`config.mk`:
```
export PLATFORM = asap7
export DESIGN_NAME = uart_tx_sched_flat
export DESIGN_NICKNAME = d
export VERILOG_FILES = /design/src/rtl/uart_tx_sched_if.sv /design/src/rtl/uart_tx_sched.sv /design/src/flat_wrapper.sv
export SDC_FILE = /design/constraint.sdc
export NUM_CORES = 1
export LEC_CHECK = 0
export BUFFER_PORTS_ARGS = -buffer_cell BUFx2_ASAP7_75t_R
export CAP_MARGIN = 20
export CORE_MARGIN = 2
export CORE_UTILIZATION = 61
export CORNER = BC
export DETAILED_ROUTE_END_ITERATION = 10
export PLACE_DENSITY = 0.86
export SLEW_MARGIN = 10
export SYNTH_ARGS = -nofsm -noshare
export SYNTH_HDL_FRONTEND = slang
export SYNTH_SLANG_ARGS = --single-unit
```
`constraint.sdc`:
```
# times in ps, capacitances in fF
create_clock -name CLKIN -period 406 [get_ports CLKIN]
set_clock_uncertainty 20 [all_clocks]
set_input_delay 60.9 -clock CLKIN [delete_from_list [all_inputs] [get_ports CLKIN]]
set_output_delay 60.9 -clock CLKIN [all_outputs]
set_load 5 [all_outputs]
```
`src/rtl/uart_tx_sched_if.sv`:
```
// uart_tx_sched_if: requester-side bundle of the shared UART TX scheduler.
// master = requesters (drive req/data), slave = scheduler (drives gnt/status).
interface uart_tx_sched_if #(
    parameter int NREQ = 2
);
    logic [NREQ-1:0]   req;
    logic [8*NREQ-1:0] data;
    logic [NREQ-1:0]   gnt;
    logic [1:0]        active_id;
    logic              busy;
    logic              done;

    modport master (
        output req, data,
        input  gnt, active_id, busy, done
    );

    modport slave (
        input  req, data,
        output gnt, active_id, busy, done
    );
endinterface

```
`src/rtl/uart_tx_sched.sv`:
```
// uart_tx_sched: round-robin arbiter feeding one 8N1 UART transmitter.
// Ports: CLKIN, RESETN (async, low), bus (slave: req/data in, gnt/active_id/busy/done out), tx.
module uart_tx_sched #(
    parameter int NREQ     = 2,
    parameter int BAUD_DIV = 414
) (
    input  logic           CLKIN,
    input  logic           RESETN,
    uart_tx_sched_if.slave bus,
    output logic           tx
);
    localparam int CW = (BAUD_DIV > 1) ? $clog2(BAUD_DIV) : 1;

    typedef enum logic [1:0] {IDLE, START, DATA, STOP} state_t;

    state_t          state;
    state_t          state_nxt;
    logic [CW-1:0]   cnt;
    logic [2:0]      bit_idx;
    logic [7:0]      shreg;
    logic [7:0]      byte_sel;
    logic [1:0]      ptr;
    logic [1:0]      ptr_nxt;
    logic [1:0]      win;
    logic [1:0]      active_id_q;
    logic [NREQ-1:0] gnt_q;
    logic [NREQ-1:0] gnt_nxt;
    logic            done_q;
    logic            found;
    logic            wrap;
    logic            arb_edge;
    logic            grant;
    logic            busy;

    assign wrap     = (cnt == CW'(BAUD_DIV - 1));
    // req is only looked at in IDLE or on the last cycle of the stop bit.
    assign arb_edge = (state == IDLE) || ((state == STOP) && wrap);
    assign grant    = arb_edge && found;

    // Rotating search: priority k=0 is ptr, then ptr+1, ... modulo NREQ.
    always_comb begin
        found = 1'b0;
        win   = '0;
        for (int k = 0; k < NREQ; k++) begin
            for (int i = 0; i < NREQ; i++) begin
                if (!found && bus.req[i] &&
                    ((int'(ptr) + k) % NREQ) == i) begin
                    found = 1'b1;
                    win   = 2'(i);
                end
            end
        end
        ptr_nxt = (int'(win) == NREQ - 1) ? 2'd0 : win + 2'd1;
    end

    always_ff @(posedge CLKIN or negedge RESETN) begin
        if (!RESETN) begin
            state <= IDLE;
        end else begin
            state <= state_nxt;
        end
    end

    always_comb begin
        state_nxt = state;
        unique case (state)
            IDLE:    if (found) state_nxt = START;
            START:   if (wrap) state_nxt = DATA;
            DATA:    if (wrap && bit_idx == 3'd7) state_nxt = STOP;
            STOP:    if (wrap) state_nxt = found ? START : IDLE;
            default: state_nxt = IDLE;
        endcase
    end

    always_comb begin
        tx       = 1'b1;
        busy     = (state != IDLE);
        gnt_nxt  = '0;
        byte_sel = '0;
        unique case (state)
            START:   tx = 1'b0;
            DATA:    tx = shreg[0];
            default: tx = 1'b1;
        endcase
        for (int i = 0; i < NREQ; i++) begin
            if (grant && win == 2'(i)) begin
                gnt_nxt[i] = 1'b1;
                byte_sel   = bus.data[8*i +: 8];
            end
        end
    end

    always_ff @(posedge CLKIN or negedge RESETN) begin
        if (!RESETN) begin
            cnt         <= '0;
            bit_idx     <= '0;
            shreg       <= '0;
            ptr         <= '0;
            active_id_q <= '0;
            gnt_q       <= '0;
            done_q      <= 1'b0;
        end else begin
            gnt_q  <= gnt_nxt;
            done_q <= (state == STOP) && wrap;
            if (grant) begin
                shreg       <= byte_sel;
                active_id_q <= win;
                ptr         <= ptr_nxt;
                cnt         <= '0;
                bit_idx     <= '0;
            end else if (state != IDLE) begin
                if (wrap) begin
                    cnt <= '0;
                    if (state == DATA) begin
                        shreg   <= {1'b0, shreg[7:1]};
                        bit_idx <= bit_idx + 3'd1;
                    end
                end else begin
                    cnt <= cnt + CW'(1);
                end
            end
        end
    end

    assign bus.gnt       = gnt_q;
    assign bus.active_id = active_id_q;
    assign bus.busy      = busy;
    assign bus.done      = done_q;
endmodule
```
`src/flat_wrapper.sv`:
```
// flat-port wrapper written by rule: the top's interface ports become plain ports
module uart_tx_sched_flat 
#(
    parameter int NREQ     = 2,
    parameter int BAUD_DIV = 414
)
  (CLKIN, RESETN, tx, bus_req, bus_data, bus_gnt, bus_active_id, bus_busy, bus_done);
  uart_tx_sched_if #(.NREQ(NREQ)) bus_i ();
  input  logic CLKIN;
  input  logic RESETN;
  output logic tx;
  input wire logic [$bits(bus_i.req)-1:0] bus_req;
  input wire logic [$bits(bus_i.data)-1:0] bus_data;
  output wire logic [$bits(bus_i.gnt)-1:0] bus_gnt;
  output wire logic [$bits(bus_i.active_id)-1:0] bus_active_id;
  output wire logic [$bits(bus_i.busy)-1:0] bus_busy;
  output wire logic [$bits(bus_i.done)-1:0] bus_done;
  assign bus_i.req = bus_req;
  assign bus_i.data = bus_data;
  assign bus_gnt = bus_i.gnt;
  assign bus_active_id = bus_i.active_id;
  assign bus_busy = bus_i.busy;
  assign bus_done = bus_i.done;
  uart_tx_sched #(.NREQ(NREQ), .BAUD_DIV(BAUD_DIV)) u_core (.CLKIN(CLKIN), .RESETN(RESETN), .bus(bus_i), .tx(tx));
endmodule
```
==> flow_summary_export.csv, run 1 <==
group,metric,value,unit
worst_setup_path,cp_max_fo,7,
yosys,seq_area_frac_synth,0.451,
routing,avgViaCountPerCell,6.68,
clocking,path_clk_slew,32,ps
routing,drt_iter0_drc,55,
worst_setup_path,worstRegToRegCells,5,
power_and_ir_drop,intPower,79.2,uW
clocking,cts_hold_buf,0,
worst_setup_path,arrival,177,ps
final_layout,layout_common_cells,"BUFx2 (29), DFFASRHQNx1 (27), TIEHIx1 (27)",
final_layout,fin_nets,229,
yosys,netlist-cell-type-count,31,
sta,period_share,0.636,
clocking,cts_made_buffers,3,
die,initial_core_util,0.667,
yosys,postSynthAreaPerCell,0.144,um^2
sta,fmax,3870,MHz
clocking,cts_sinks,27,
routing,post_drt_wl_per_cell,1.75,um
power_and_ir_drop,netSwitchingFraction,0.319,
sta,hold_viol_final,0,
final_layout,layout-drive-gt1-share,0.337,
sta,period_minus_slack,258,ps
final_layout,final_common_cell,"BUFx2",
placed_design,port_buffers,25,
worst_setup_path,reg2reg_from,"u_core.cnt[4]",
worst_hold_path,hold_path.class,"primary input to asynchronous set/reset pin",
sta,tns,0,ps
yosys,syn_inst,157,
die,core_area,34.0,um^2
grt,grt_overflow_total,0,
final_layout,syn_to_final_growth,18.4,%
worst_setup_path,endpoint_kind,"output pin",
power_and_ir_drop,power_switching,37.1,uW
grt,grt_use_total,0.0523,
yosys,async_flop_share,1.00,
clocking,clk_latency,37,ps
yosys,yosys_most_used_dff,"DFFASRHQNx1",
worst_setup_path,r2r_setup_slack,158,ps
power_and_ir_drop,power_frac_seq,0.523,
power_and_ir_drop,pwr-share-clk,0.361,
routing,wl,438,um
power_and_ir_drop,power_leakage,13.6,nW
die,die_h,10.1,um
yosys,yosysTopAreaCellShare,0.451,
placed_design,gp_congestion,0.511,
clocking,postCtsSetupRepairBufs,0,
die,boundaryPins,27,
worst_setup_path,required,325,ps
power_and_ir_drop,ir_worst_vdd,0.00156,V
die,dieArea,102,um^2
yosys,syn_area,22.7,um^2
sta,finalSetupViolations,0,
worst_setup_path,timing.rr.end,"u_core.shreg[3]",
routing,drtPass1Iterations,2,
job,max-cap-violations,0,
die,rows,21,
final_layout,fillers,193,
clocking,htreeDepth,1,
grt,grt_pass1_vias,1489,
final_layout,antenna_cells,0,
routing,ant_nets,0,
run_status,status,"finished clean",
yosys,synth-seq-cells,27,
sta,maxSlewViolCount,0,
yosys,yosysWarnings,1,
sta,tightest_slew,85.9,ps
routing,drc,0,
grt,grt_max_degree,28,
sta,rsz0062_at_grt,"false",
yosys,synthTopCellsByArea,"DFFASRHQNx1 (45%), AND2x2 (6.9%), OA22x2 (4.5%), INVx1 (4.4%), AO22x1 (4.1%)",
worst_setup_path,path_class,"flop to output pin",
placed_design,dp_hpwl,343,um
grt,grt_pass1_wl,692,um
power_and_ir_drop,comb_power_share,0.116,
clocking,cts_tree,"done",
worst_setup_path,critPathLaunchType,"flop",
power_and_ir_drop,p_per_area,4340,nW/um^2
clocking,cts-root-buf,"BUFx2",
sta,slew_headroom,0.732,
die,die_x,10.1,um
routing,via_count,1670,
clocking,cts_resized,0,
power_and_ir_drop,total_power,116,uW
yosys,synth_area_leader_cell,"DFFASRHQNx1",
clocking,cts.path.max_buffers,2,
## how the worst max path moves through the flow
stage	start	end	slack, ps	cells past startpoint
2_1_floorplan	u_core.cnt[4]	u_core.shreg[0]	176	5
3_3_place_gp	bus_req[0]	u_core.shreg[1]	164	6
3_5_place_dp	bus_req[0]	u_core.shreg[4]	163	6
4_1_cts	u_core.state[0]	tx	148	4
5_1_grt	u_core.state[0]	tx	142	4
6_report	u_core.state[0]	tx	148	4
## flip-flops by register name (all words and copies together) (netlist names)
name                  cells
u_core.ptr                1
u_core.bus.active_id      1
u_core.shreg              8
u_core.state              2
u_core.bus.done           1
u_core.cnt                9
u_core.bit_idx            3
u_core.bus.gnt            2
## metal layers
layer | wire, um | vias up | track usage | part of all wire
M1 | - | 629 | - | -
M5 | 29 | 0 | 0.0240 | 0.066
M2 | 154 | 897 | 0.116 | 0.35
M4 | 46 | 19 | 0.0169 | 0.11
M6 | 0 | 0 | 0 | 0
M3 | 207 | 125 | 0.100 | 0.47
M7 | 0 | - | 0 | 0
## synth_stat cells, types with 2 or more instances
cell / n
DFFASRHQNx1: 27
INVx1: 23
AND2x2: 18
AND3x1: 10
AO21x1: 7
AO22x1: 7
AO32x1: 7
NAND2x1: 7
OA22x2: 7
OR3x1: 5
XNOR2x2: 4
AOI21x1: 3
BUFx2: 3
NOR2x1: 3
OAI21x1: 3
OR2x2: 3
OR5x1: 3
AND4x1: 2
OA211x2: 2
OR4x2: 2
## cell families after synthesis
logic type | synth area share
simple gates | 0.228
flops | 0.451
compound gates | 0.231
other cells | 0.00386
xor+xnor | 0.0283
buf+inv | 0.0579
## cell type report
type / instances / area, um^2 / share of cell area
flip-flops and latches: 27 / 10.2 / 0.381
clock buffers: 4 / 0.292 / 0.0109
multi-input cells: 101 / 11.0 / 0.411
inverters: 23 / 1.01 / 0.0375
tie cells: 28 / 1.22 / 0.0456
well taps: 42 / 1.22 / 0.0456
repair buffers: 25 / 1.82 / 0.0679
## metrics by stage
| step | setup WS [ps] | hold WS [ps] | utilization | instances | instance area [um^2] |
|---|---|---|---|---|---|
| final | 148 | 10.2 | 0.790 | 250 | 26.8 |
| after global routing | 142 | 10.9 | 0.790 | 250 | 26.8 |
| after CTS | 148 | 13.1 | 0.790 | 250 | 26.8 |
| after detailed placement | 163 | 19.6 | 0.781 | 246 | 26.6 |
| after global placement | 164 | 19.9 | 0.781 | 246 | 26.6 |
| after floorplan | 176 | 17.8 | - | 183 | 23.8 |
## worst max-delay path, stage by stage (launching register included)
cell         delay (ps)
DFFASRHQNx1          58
INVx1                25
OR3x1                24
OA21x2               13
BUFx2                19
## power by group through the flow
stage                     Clock [mW]  Combinational, mW  Sequential (mW)
after detailed placement           0             0.0134           0.0628
after global routing          0.0451             0.0143           0.0609
after floorplan                    0            0.00691           0.0628
after CTS                     0.0428             0.0134           0.0608
after global placement             0             0.0132           0.0628
final                         0.0420             0.0135           0.0608
Note: power is estimated with default switching activity, not from simulation.
==> run 2, diff against run 1 <==
--- a/config.mk
+++ b/config.mk
@@ -8,10 +8,10 @@
 export BUFFER_PORTS_ARGS = -buffer_cell BUFx2_ASAP7_75t_R
 export CAP_MARGIN = 20
 export CORE_MARGIN = 2
-export CORE_UTILIZATION = 61
+export CORE_UTILIZATION = 51
 export CORNER = BC
 export DETAILED_ROUTE_END_ITERATION = 10
-export PLACE_DENSITY = 0.86
+export PLACE_DENSITY = 0.77
 export SLEW_MARGIN = 10
 export SYNTH_ARGS = -nofsm -noshare
 export SYNTH_HDL_FRONTEND = slang
==> constraint.sdc (replaced) <==
# times in ps, capacitances in fF
create_clock -name CLKIN -period 230 [get_ports CLKIN]
set_clock_uncertainty 20 [all_clocks]
set_input_delay 34.5 -clock CLKIN [delete_from_list [all_inputs] [get_ports CLKIN]]
set_output_delay 34.5 -clock CLKIN [all_outputs]
set_load 5 [all_outputs]
==> flow_summary_export.csv, run 2 (same netlist as run 1, synthesis figures left out) <==
group,metric,value,unit
worst_setup_path,worstRegToRegCells,6,
grt,grt_use_total,0.0523,
worst_setup_path,slowest_delay,47,ps
run_status,status,"finished clean",
routing,routed-wl-m3,238,um
clocking,cts_made_buffers,3,
final_layout,fin_nets,244,
final_layout,final_common_cell,"BUFx2",
power_and_ir_drop,p_per_area,7430,nW/um^2
worst_setup_path,slowest_stage,"DFFASRHQNx1",
sta,fmax,4440,MHz
final_layout,largestRegisters,"u_core.cnt x9, u_core.shreg x8, u_core.bit_idx x3",
routing,wl_m2,176,um
routing,drtPass1Iterations,3,
final_layout,largest_reg_flops,9,
final_layout,multi_input_area,11.2,um^2
placed_design,port_buffers,25,
power_and_ir_drop,ir_worst_vdd,0.00239,V
die,dieArea,114,um^2
grt,grt_pass1_wl,772,um
worst_setup_path,crit_family,"simple AND/OR/NAND/NOR gates",
die,core_area,42.7,um^2
clocking,path_clk_slew,34,ps
final_layout,layout-drive-gt1-share,0.386,
final_layout,seq_area,10.2,um^2
sta,tightest_slew,95.4,ps
sta,period_share,0.978,
clocking,cts-root-buf,"BUFx2",
routing,wl_m4,43,um
placed_design,place_inst,260,
worst_hold_path,hold_path.class,"primary input to flop",
grt,grt_max_degree,28,
worst_setup_path,startpoint,"u_core.cnt[4]",
grt,grt_overflow_total,0,
routing,avgViaCountPerCell,6.43,
sta,hold_viol_final,0,
clocking,htreeDepth,1,
worst_setup_path,r2r_setup_slack,5,ps
sta,finalSetupViolations,0,
clocking,cts.path.max_buffers,2,
worst_setup_path,cp_max_fo,4,
worst_setup_path,timing.rr.end,"u_core.shreg[2]",
sta,maxSlewViolCount,0,
sta,slew_headroom,0.702,
routing,drc,0,
final_layout,layout_common_cells,"BUFx2 (34), DFFASRHQNx1 (27), TIEHIx1 (27)",
placed_design,dp_hpwl,364,um
placed_design,gp_congestion,0.518,
die,boundaryPins,27,
final_layout,antenna_cells,0,
worst_setup_path,arrival,243,ps
worst_setup_path,path_buf_inv,1,
grt,grt_pass1_vias,1685,
die,die_x,10.7,um
die,initial_core_util,0.531,
worst_setup_path,reg2reg_from,"u_core.cnt[4]",
worst_setup_path,crit_cells,6,
routing,wl,487,um
routing,ant_nets,0,
die,die_h,10.7,um
final_layout,syn_to_final_growth,25.0,%
clocking,clk_latency,38,ps
final_layout,fillers,247,
worst_setup_path,path_class,"flop to flop",
die,rows,24,
routing,drt_iter0_drc,61,
sta,hold_ws,0.906,ps
final_layout,fin_cells,271,
final_layout,top_register,"u_core.cnt",
worst_setup_path,worstPathCellList,"OR2x2 > OR5x1 > BUFx3 > OR4x1 > AO32x1 > OA22x2",
worst_setup_path,worstSetupEndpoint,"u_core.shreg[2]",
job,max-cap-violations,0,
power_and_ir_drop,power_leakage,15.2,nW
routing,via_count,1742,
sta,period_minus_slack,225,ps
worst_setup_path,required,248,ps
routing,post_drt_wl_per_cell,1.80,um
clocking,cts_tree,"done",
worst_setup_path,critPathLaunchType,"flop",
clocking,cts_sinks,27,
worst_setup_path,endpoint_kind,"flop",
-- run 2: report_power, final --
part	total (mW)	internal, mW	switching, mW
combinational	0.0270	0.0114	0.0156
clock	0.0765	0.0235	0.0531
sequential	0.107	0.107	0.000207
-- run 2: layout make-up --
| class | instances | area share |
|---|---|---|
| Tap cell | 48 | 0.0494 |
| Inverter | 23 | 0.0360 |
| Clock buffer | 4 | 0.0103 |
| Sequential cell | 27 | 0.361 |
| Multi-Input combinational cell | 102 | 0.395 |
| Timing Repair Buffer | 39 | 0.105 |
| Tie cell | 28 | 0.0432 |
-- run 2: repair_timing --
action                                 in CTS  in global routing
hold buffers                                5                  0
pin swaps                                   0                  3
gates resized for setup                     1                  0
setup buffers                               0                  1
gates cloned                                0                  1
endpoints found under the hold margin      28                  0
setup endpoints to repair                   1                  7
-- run 2: worst min path at each step --
stage               depth (start not counted)                 to  slack [ps]         startpoint
global placement                            1  u_core.bit_idx[2]          19  u_core.bit_idx[2]
detailed placement                          1  u_core.bit_idx[2]          21  u_core.bit_idx[2]
floorplan                                   0  u_core.bit_idx[0]          -2             RESETN
global route                                3    u_core.shreg[7]        0.04        bus_data[7]
finish                                      3    u_core.shreg[7]         0.9        bus_data[7]
CTS                                         3    u_core.shreg[7]         0.9        bus_data[7]
-- run 2: per-stage QoR --
| step | TNS (ps) | power [mW] | util | instance area (um^2) | worst slack [ps] |
|---|---|---|---|---|---|
| 4_1_cts | 0 | 0.211 | 0.659 | 28.2 | 4.14 |
| 2_1_floorplan | 0 | 0.123 | - | 23.9 | 5.91 |
| 6_report | 0 | 0.211 | 0.664 | 28.3 | 5.02 |
| 5_1_grt | -1.97 | 0.217 | 0.664 | 28.3 | -0.900 |
| 3_5_place_dp | 0 | 0.135 | 0.644 | 27.5 | 9.39 |
| 3_3_place_gp | 0 | 0.135 | 0.644 | 27.5 | 12.5 |
-- run 2: layer usage --
metal,track usage,up-vias,part of all wire
M1,-,662,-
M2,0.112,950,0.36
M3,0.105,109,0.49
M4,0.0165,21,0.088
M5,0.0214,0,0.057
M6,0,0,0
M7,0,-,0
-- run 2: tightest hold or removal path: stages --
cell and delay [ps]:
BUFx2 11, BUFx2 12, AO221x1 17
==> run 3, diff against run 2 <==
==> constraint.sdc (replaced) <==
# times in ps, capacitances in fF
create_clock -name CLKIN -period 190 [get_ports CLKIN]
set_clock_uncertainty 20 [all_clocks]
set_input_delay 28.5 -clock CLKIN [delete_from_list [all_inputs] [get_ports CLKIN]]
set_output_delay 28.5 -clock CLKIN [all_outputs]
set_load 5 [all_outputs]
==> flow_summary_export.csv, run 3 (same netlist as run 1, synthesis figures left out) <==
group,metric,value,unit
final_layout,fin_util,0.767,
worst_setup_path,startpoint,"u_core.state[0]",
worst_setup_path,worstRegToRegCells,7,
die,core_area,42.7,um^2
final_layout,fillers,193,
sta,period_minus_slack,216,ps
die,die_x,10.7,um
placed_design,gp_congestion,0.544,
routing,post_drt_wl_per_cell,1.81,um
routing,wl,563,um
sta,maxSlewViolCount,0,
grt,grt-busiest-layer,"M3",
placed_design,dp_slack,-26.6,ps
sta,rsz0062_at_grt,"true",
placed_design,port_buffers,25,
final_layout,post-route-cell-area,32.8,um^2
worst_setup_path,reg2reg_from,"u_core.state[0]",
routing,avgViaCountPerCell,6.40,
die,die_h,10.7,um
sta,tns,-499,ps
worst_setup_path,endpoint_kind,"flop",
worst_setup_path,r2r_setup_slack,-26,ps
placed_design,place_inst,278,
power_and_ir_drop,p_per_area,8070,nW/um^2
clocking,cts_made_buffers,3,
sta,hold_viol_final,0,
worst_setup_path,required,196,ps
routing,drtPass1Iterations,4,
power_and_ir_drop,power_leakage,21.2,nW
final_layout,layout_common_cells,"BUFx2 (40), BUFx3 (34), DFFASRHQNx1 (27), TIEHIx1 (27), INVx1 (21)",
sta,finalSetupViolations,26,
grt,grt_max_degree,28,
sta,tightest_slew,92.1,ps
worst_hold_path,worstHoldPathCells,4,
final_layout,top_register,"u_core.cnt",
final_layout,fin_nets,284,
sta,period_share,1.14,
grt,grt_use_total,0.0629,
final_layout,syn_to_final_growth,44.5,%
power_and_ir_drop,ir_worst_vdd,0.00258,V
worst_setup_path,worstSetupEndpoint,"u_core.cnt[5]",
final_layout,layout-drive-gt1-share,0.502,
die,boundaryPins,27,
worst_setup_path,critPathLaunchType,"flop",
worst_setup_path,cp_max_fo,4,
routing,ant_nets,0,
sta,fmax,4630,MHz
grt,m3_usage,0.134,
sta,hold_ws,4.47,ps
final_layout,fin_cells,311,
routing,drc,0,
placed_design,placed_cell_area,29.2,um^2
worst_setup_path,arrival,222,ps
grt,gr-usage-m2,0.129,
job,max-cap-violations,0,
routing,via_count,1989,
clocking,cts.path.max_buffers,2,
sta,fin_ws,-25.9,ps
run_status,status,"finished with violations",
run_status,violations,"negative setup slack",
clocking,cts-root-buf,"BUFx2",
grt,grt_pass1_vias,1933,
worst_setup_path,timing.rr.end,"u_core.cnt[5]",
worst_hold_path,hold_path.class,"primary input to flop",
grt,grt_overflow_total,0,
clocking,cts_sinks,27,
worst_setup_path,path_class,"flop to flop",
die,dieArea,114,um^2
die,rows,24,
final_layout,final_common_cell,"BUFx2",
clocking,cts_tree,"done",
final_layout,largest_reg_flops,9,
placed_design,dp_hpwl,391,um
clocking,clk_latency,40,ps
power_and_ir_drop,total_power,264,uW
die,initial_core_util,0.531,
clocking,htreeDepth,1,
clocking,path_clk_slew,36,ps
grt,m4_usage,0.0176,
final_layout,antenna_cells,0,
final_layout,largestRegisters,"u_core.cnt x9, u_core.shreg x8, u_core.bit_idx x3",
grt,grt_pass1_wl,915,um
sta,slew_headroom,0.712,
routing,drt_iter0_drc,64,
run 3: worst max-delay path, stage by stage (launching register included):
cell and delay (ps):
DFFASRHQNx1 53, BUFx3 19, AND2x4 16, AO211x2 22, BUFx6f 15, OR3x1 26, OAI21x1 11, AND3x1 18
run 3: worst min path at each step:
| stage | to | slack (ps) | start |
|---|---|---|---|
| 2_1_floorplan | u_core.bit_idx[0] | -8 | RESETN |
| 3_3_place_gp | u_core.bit_idx[2] | 19 | u_core.bit_idx[2] |
| 3_5_place_dp | u_core.bit_idx[2] | 21 | u_core.bit_idx[2] |
| 4_1_cts | u_core.shreg[7] | 3 | bus_data[15] |
| 5_1_grt | u_core.shreg[7] | 2 | bus_data[15] |
| 6_report | u_core.shreg[7] | 4 | bus_data[15] |
run 3: cell type report:
| class | count | area, um^2 | share of cell area |
|---|---|---|---|
| repair buffers | 77 | 6.55 | 0.200 |
| flip-flops and latches | 27 | 10.2 | 0.312 |
| tie cells | 28 | 1.22 | 0.0374 |
| clock inverters | 1 | 0.0875 | 0.00267 |
| multi-input cells | 104 | 12.0 | 0.366 |
| well taps | 48 | 1.40 | 0.0427 |
| inverters | 23 | 1.06 | 0.0325 |
| clock buffers | 3 | 0.219 | 0.00668 |
run 3: per-layer routing:
layer,part of all wire,vias to the layer above,routed length (um)
M1,-,748,-
M2,0.32,1065,179
M3,0.51,145,288
M4,0.11,29,63
M5,0.057,2,32
M6,0,0,0
M7,0,-,0
run 3: repair_timing:
item | 4_1_cts | 5_1_grt
pin swaps | 13 | 16
hold buffers | 14 | 0
endpoints found under the hold margin | 35 | 0
gates cloned | 3 | 0
resized for setup | 17 | 2
setup buffers | 11 | 2
endpoints found under the setup margin | 26 | 28
run 3: report_power, final:
group | total [mW] | internal, mW | switching (mW)
Combinational | 0.0386 | 0.0179 | 0.0208
Clock | 0.0962 | 0.0256 | 0.0706
Sequential | 0.130 | 0.129 | 0.000229
Total | 0.264 | 0.173 | 0.0915
